File: src/rtl/pc_sequencer_if.sv
// Instruction-fetch request channel between the PC sequencer and imem.
//   fetch_valid : request valid (driven by the sequencer)
//   fetch_addr  : word-aligned fetch address (driven by the sequencer)
//   fetch_ready : imem accepts the request this cycle (driven by imem)
interface pc_sequencer_if #(
    parameter int unsigned ADDR_W = 32
);
    logic              fetch_valid;
    logic              fetch_ready;
    logic [ADDR_W-1:0] fetch_addr;

    // Sequencer side
    modport master (
        output fetch_valid,
        output fetch_addr,
        input  fetch_ready
    );

    // Instruction-memory side
    modport slave (
        input  fetch_valid,
        input  fetch_addr,
        output fetch_ready
    );
endinterface

File: src/rtl/pc_sequencer.sv
// Program-counter owner and fetch sequencer for the RISC core front end.
// Picks the next PC every cycle (trap vector > branch target > hold > PC+step),
// issues valid/ready fetch requests and flags a one-cycle flush on redirect.
//   clk, rst_n   : clock (rising edge), asynchronous active-low reset
//   start        : leave IDLE and begin fetching
//   stall        : decode hazard; blocks fetch and holds the PC
//   br_taken     : taken branch/jump from execute, with br_target
//   trap         : exception request, highest priority
//   fetchBus     : fetch request channel (valid/addr out, ready in)
//   pc_curr      : registered PC (also the fetch address)
//   pc_next      : combinational value pc_curr takes at the next edge
//   flush        : squash in-flight front-end instructions (registered)
//   state        : 00 IDLE, 01 FETCH, 10 HOLD, 11 FLUSH
//   fetch_count  : accepted fetches since reset, wraps at 2^16
module pc_sequencer #(
    parameter int unsigned       ADDR_W    = 32,
    parameter logic [ADDR_W-1:0] RESET_VEC = '0,
    parameter logic [ADDR_W-1:0] TRAP_VEC  = ADDR_W'(32'h0000_0100),
    parameter int unsigned       PC_STEP   = 4
) (
    input  logic                clk,
    input  logic                rst_n,
    input  logic                start,
    input  logic                stall,
    input  logic                br_taken,
    input  logic [ADDR_W-1:0]   br_target,
    input  logic                trap,
    pc_sequencer_if.master      fetchBus,
    output logic [ADDR_W-1:0]   pc_curr,
    output logic [ADDR_W-1:0]   pc_next,
    output logic                flush,
    output logic [1:0]          state,
    output logic [15:0]         fetch_count
);
    localparam int unsigned CNT_W = 16;

    typedef enum logic [1:0] {
        IDLE  = 2'b00,
        FETCH = 2'b01,
        HOLD  = 2'b10,
        FLUSH = 2'b11
    } state_t;

    state_t             stateQ;
    state_t             stateD;
    logic [ADDR_W-1:0]  pcQ;
    logic [ADDR_W-1:0]  pcD;
    logic [CNT_W-1:0]   countQ;
    logic [CNT_W-1:0]   countD;
    logic               flushQ;
    logic               fetchValid;
    logic               accept;
    logic [ADDR_W-1:0]  brAligned;
    logic               unusedBrLsbs;

    // Request drops in the same cycle a stall arrives
    assign fetchValid   = (stateQ == FETCH) && !stall;
    assign accept       = fetchValid && fetchBus.fetch_ready;
    assign brAligned    = {br_target[ADDR_W-1:2], 2'b00};
    assign unusedBrLsbs = ^br_target[1:0];

    // Next-state / next-PC selection
    always_comb begin
        stateD = stateQ;
        pcD    = pcQ;
        countD = countQ;
        unique case (stateQ)
            IDLE: begin
                if (start) begin
                    stateD = FETCH;
                end
            end
            FETCH, HOLD: begin
                if (trap) begin
                    pcD    = TRAP_VEC;
                    stateD = FLUSH;
                end else if (br_taken) begin
                    pcD    = brAligned;
                    stateD = FLUSH;
                end else if (stall) begin
                    stateD = HOLD;
                end else if (stateQ == HOLD) begin
                    stateD = FETCH;
                end else if (accept) begin
                    pcD    = pcQ + ADDR_W'(PC_STEP);
                    countD = countQ + CNT_W'(1);
                end
            end
            FLUSH: begin
                // Branches here come from the squashed path; only a trap matters
                if (trap) begin
                    pcD = TRAP_VEC;
                end else begin
                    stateD = FETCH;
                end
            end
            default: stateD = IDLE;
        endcase
    end

    // State, PC, counter and flush registers
    always_ff @(posedge clk or negedge rst_n) begin
        if (!rst_n) begin
            stateQ <= IDLE;
            pcQ    <= RESET_VEC;
            countQ <= '0;
            flushQ <= 1'b0;
        end else begin
            stateQ <= stateD;
            pcQ    <= pcD;
            countQ <= countD;
            flushQ <= (stateD == FLUSH);
        end
    end

    assign fetchBus.fetch_valid = fetchValid;
    assign fetchBus.fetch_addr  = pcQ;
    assign pc_curr              = pcQ;
    assign pc_next              = pcD;
    assign flush                = flushQ;
    assign state                = stateQ;
    assign fetch_count          = countQ;
endmodule

File: src/flat_wrapper.sv
// flat-port wrapper written by rule: the top's interface ports become plain ports
module pc_sequencer_flat 
#(
    parameter int unsigned       ADDR_W    = 32,
    parameter logic [ADDR_W-1:0] RESET_VEC = '0,
    parameter logic [ADDR_W-1:0] TRAP_VEC  = ADDR_W'(32'h0000_0100),
    parameter int unsigned       PC_STEP   = 4
)
  (clk, rst_n, start, stall, br_taken, br_target, trap, pc_curr, pc_next, flush, state, fetch_count, fetchBus_fetch_valid, fetchBus_fetch_addr, fetchBus_fetch_ready);
  pc_sequencer_if #(.ADDR_W(ADDR_W)) fetchBus_i ();
  input  logic clk;
  input  logic rst_n;
  input  logic start;
  input  logic stall;
  input  logic br_taken;
  input  logic [ADDR_W-1:0] br_target;
  input  logic trap;
  output logic [ADDR_W-1:0] pc_curr;
  output logic [ADDR_W-1:0] pc_next;
  output logic flush;
  output logic [1:0] state;
  output logic [15:0] fetch_count;
  output wire logic [$bits(fetchBus_i.fetch_valid)-1:0] fetchBus_fetch_valid;
  output wire logic [$bits(fetchBus_i.fetch_addr)-1:0] fetchBus_fetch_addr;
  input wire logic [$bits(fetchBus_i.fetch_ready)-1:0] fetchBus_fetch_ready;
  assign fetchBus_fetch_valid = fetchBus_i.fetch_valid;
  assign fetchBus_fetch_addr = fetchBus_i.fetch_addr;
  assign fetchBus_i.fetch_ready = fetchBus_fetch_ready;
  pc_sequencer #(.ADDR_W(ADDR_W), .RESET_VEC(RESET_VEC), .TRAP_VEC(TRAP_VEC), .PC_STEP(PC_STEP)) u_core (.clk(clk), .rst_n(rst_n), .start(start), .stall(stall), .br_taken(br_taken), .br_target(br_target), .trap(trap), .fetchBus(fetchBus_i), .pc_curr(pc_curr), .pc_next(pc_next), .flush(flush), .state(state), .fetch_count(fetch_count));
endmodule
File: config.mk
export PLATFORM = asap7
export DESIGN_NAME = pc_sequencer_flat
export DESIGN_NICKNAME = d
export VERILOG_FILES = /design/src/rtl/pc_sequencer_if.sv /design/src/rtl/pc_sequencer.sv /design/src/flat_wrapper.sv
export SDC_FILE = /design/constraint.sdc
export NUM_CORES = 1
export LEC_CHECK = 0
export ABC_CLOCK_PERIOD_IN_PS = 972
export BUFFER_PORTS_ARGS = -buffer_cell BUFx2_ASAP7_75t_R
export CAP_MARGIN = 20
export CORE_MARGIN = 1
export CORE_UTILIZATION = 54
export CORNER = TC
export CTS_CLUSTER_DIAMETER = 5
export DETAILED_ROUTE_END_ITERATION = 7
export GPL_ROUTABILITY_DRIVEN = 0
export PLACE_DENSITY = 0.88
export SYNTH_ARGS = -nofsm -noshare
export SYNTH_HDL_FRONTEND = slang
export SYNTH_SLANG_ARGS = --single-unit
File: constraint.sdc
# times in ps, capacitances in fF
create_clock -name clk -period 972 [get_ports clk]
set_input_delay 145.8 -clock clk [delete_from_list [all_inputs] [get_ports clk]]
set_output_delay 145.8 -clock clk [all_outputs]
set_load 0.5 [all_outputs]
==> summary.md <==
| Metric | Value |
|---|---|
| Outcome | `completed` |
| Initial core utilization | `between 50% and 60%` |
| Avg Cell Area, Syn | `around 0.14 um^2` |
| Row count | `34` |
| Post-Syn Area | `approximately 48 um^2` |
| Largest net degree at the start of global routing | `between 50 and 60` |
| VDD IR max | `0.000742 V` |
| Clock buffer depth | `2` |
| Slew headroom | `24.6%` |
| Levels on crit path | `8` |
| Post-synth top cells | `55 x INVx1, 51 x DFFASRHQNx1, 43 x BUFx2, 30 x OR4x1, 29 x XNOR2x2` |
| Average vias per placed instance | `7.09` |
| CTS tree | `built` |
| Final hold slack | `61.7 ps` |
| Final-report hold violation count | `0` |
| DR WL/cell | `just over 2 um` |
| Die Span Y | `11.4 um` |
| H-tree depth | `2` |
| Main flop type after synthesis | `DFFASRHQNx1` |
| Final min period | `roughly 650 ps` |
| Worst-path cell chain | `BUFx2 -> INVx1 -> AND3x1 -> AND2x2 -> OAI21x1 -> NAND2x1 -> AO221x1 -> BUFx2` |
| Clk_skew | `around 7.4 ps` |
| Fillers | `463` |
| Max_cap viols | `0` |
| Crit-path max FO | `21` |
| Unrepaired setup endpoints after global routing | `no` |
| Cts repair resizes | `0` |
| Kind of critical path | `primary input to output pin` |
| CP endpoint | `pc_next[15]` |
| Seq/Total Area, Yosys | `between 40% and 50%` |
| Crit. End Element | `output pin` |
| Highest Clock Rate | `~1.5 GHz` |
| R2r setup slk | `553 ps` |
| Worst path max stage delay | `~110 ps` |
| Synth area leaders | `DFFASRHQNx1 40%, XNOR2x2 9.7%, BUFx2 6.6%, OR4x1 6.4%, INVx1 5.0%` |
| Via count | `4156` |
| TritonRoute pass-1 iters | `4` |
| Most frequent cell after synthesis | `INVx1` |
| Comb pwr share | `34.5%` |
| CTS Hold Bufs | `0` |
| End of the worst register-to-register path | `u_core.fetchBus.fetch_addr[24]` |
| Reg area | `just under 20 um^2` |
| Post-Synthesis Cells | `around 350` |
| Synth area leader | `DFFASRHQNx1` |
| Core area | `approximately 86 um^2` |
| # IOs | `155` |
| Sw Share | `a little under two fifths` |
| Asr flop ratio synth | `100%` |
| Sw Pwr | `0.0500 mW` |
| Final net count | `around 560` |
| Reg2reg path depth | `6` |
| Iter 0 DRT Violations | `~120` |
| Crit path launch type | `primary input` |
| P_int | `roughly 0.08 mW` |
| Hpwl dp | `~940 um` |
| Footprint of the multi-input gates | `22.8 um^2` |
| Ys Warns | `1` |
| Static leakage | `48.6 nW` |
| Util after Layout | `70.6%` |
| Crit path arrival time | `approximately 500 ps` |
| Die area | `around 130 um^2` |
| CP Buf/Inv Count | `3` |
| Share of layout cells above drive strength 1 | `44.6%` |
| #FFs+latches synth | `between 50 and 60` |
| CTS Buf Count | `5` |
| Routed Antenna Nets | `0` |
| First-pass GRT wire length | `approximately 1900 um` |
| Vias in the first global route | `~3900` |
| Period utilization | `around 67%` |
| Min-Delay Path Depth | `1` |
| Post-synth cell types | `26` |
| Area Growth Syn to Fin | `26.7%` |
| CTS sink cnt | `51` |
| Overflow after GRT | `0` |
| Total GRT Usage | `between 10% and 20%` |
| Worst skew pair latency | `about 61 ps` |
| CP Launch Point | `br_taken` |
| Top cell type's share of synthesized area | `40.4%` |
| CP max stage cell | `AND3x1` |
| Die width | `about 11 um` |
| Post-CTS setup buffer count | `0` |
| Fin. max-slew vios | `0` |
| Antenna Cells | `0` |
| Worst-margin pin slew | `241 ps` |
| PwrDens | `2160 nW/um^2` |
| Root Buffer | `BUFx2` |
| # setup viols final | `0` |
| Wirelength, routed | `about 1200 um` |
| Crit-path most repeated cell | `BUFx2` |
| Worst R2R Start | `u_core.fetchBus.fetch_addr[3]` |
| Seq pwr share | `between 40 and 50%` |
| Buffers added on ports | `between 150 and 200` |
| Clock-pin slew on the worst setup and hold paths | `roughly 50 ps` |
| Clock power frac | `22.3%` |
| Worst EP required | `just over 800 ps` |
| Worst Hold Class | `register to register` |
| Top delay family on crit path | `simple AND/OR/NAND/NOR gates` |
| Drt drc | `0` |
| Setup TNS | `0 ps` |
sequential cells by signal, indices dropped and copies added (netlist names):
register and cells:
u_core.flush 1, u_core.fetch_count 16, u_core.fetchBus.fetch_addr 32, u_core.state 2
worst register-to-register path: stages (launching register included):
cell and delay, ps:
DFFASRHQNx1 83, OR3x1 36, OR5x1 82, OR5x1 74, OR5x1 67, XNOR2x1 28, AO222x2 44
cell families after synthesis:
family	count (synthesis)	synth area share (%)
buf+inv	99	11.7
compound gates	69	17.3
other cells	1	0.0915
xor+xnor	32	10.8
simple gates	99	19.7
flops	51	40.4
per-layer routing:
| metal | share of wire, % | wire length (um) | vias to the layer above | track usage [%] |
|---|---|---|---|---|
| M1 | - | - | 1483 | - |
| M2 | 31 | 371 | 2207 | 22.8 |
| M3 | 48 | 583 | 375 | 22.2 |
| M4 | 15 | 185 | 89 | 4.96 |
| M5 | 5.6 | 68 | 2 | 4.01 |
| M6 | 0 | 0 | 0 | 0 |
| M7 | 0 | 0 | - | 0 |
through the flow:
| stage | worst slack [ps] | cells | total power, mW | area [um^2] |
|---|---|---|---|---|
| after floorplan | 435 | 401 | 0.0859 | 50.0 |
| after global placement | 328 | 578 | 0.102 | 59.9 |
| after detailed placement | 328 | 578 | 0.103 | 59.9 |
| after CTS | 328 | 586 | 0.131 | 60.6 |
| after global routing | 310 | 586 | 0.135 | 60.6 |
| final | 324 | 586 | 0.131 | 60.6 |
power groups by stage:
| stage | Clock, mW | Combinational, mW | Sequential (mW) |
|---|---|---|---|
| global placement | 0 | 0.0445 | 0.0580 |
| detailed placement | 0 | 0.0451 | 0.0580 |
| CTS | 0.0291 | 0.0453 | 0.0564 |
| finish | 0.0292 | 0.0451 | 0.0565 |
| floorplan | 0 | 0.0289 | 0.0570 |
| global route | 0.0304 | 0.0476 | 0.0570 |
cells in the final DEF (no fill, tap or decap), drive strengths merged, types with 11 or more instances in the layout:
cell type  instances
AND2              11
AO21              16
AO222             13
BUF              158
DFFASRHQN         51
INV               58
OA21              11
OAI21             14
OR3               23
OR4               30
TIEHI             51
XNOR2             31
worst min path at each step:
stage	startpoint	end	slack (ps)
6_report	u_core.fetchBus.fetch_addr[0]	u_core.fetchBus.fetch_addr[0]	62
5_1_grt	u_core.fetchBus.fetch_addr[0]	u_core.fetchBus.fetch_addr[0]	63
4_1_cts	u_core.fetchBus.fetch_addr[0]	u_core.fetchBus.fetch_addr[0]	62
3_5_place_dp	u_core.fetchBus.fetch_addr[0]	u_core.fetchBus.fetch_addr[0]	63
3_3_place_gp	u_core.fetchBus.fetch_addr[1]	u_core.fetchBus.fetch_addr[1]	62
2_1_floorplan	u_core.fetchBus.fetch_addr[0]	u_core.fetchBus.fetch_addr[0]	59
final cells by class:
class	instances	share of cell area, %
clock buffer	6	0.722
clock inverter	2	0.337
inverter	56	4.07
multi-input combinational	200	37.7
sequential	51	31.9
tap	68	3.27
tie	51	3.68
timing repair buffer	152	18.3
Note: power is estimated with default switching activity, not from simulation.
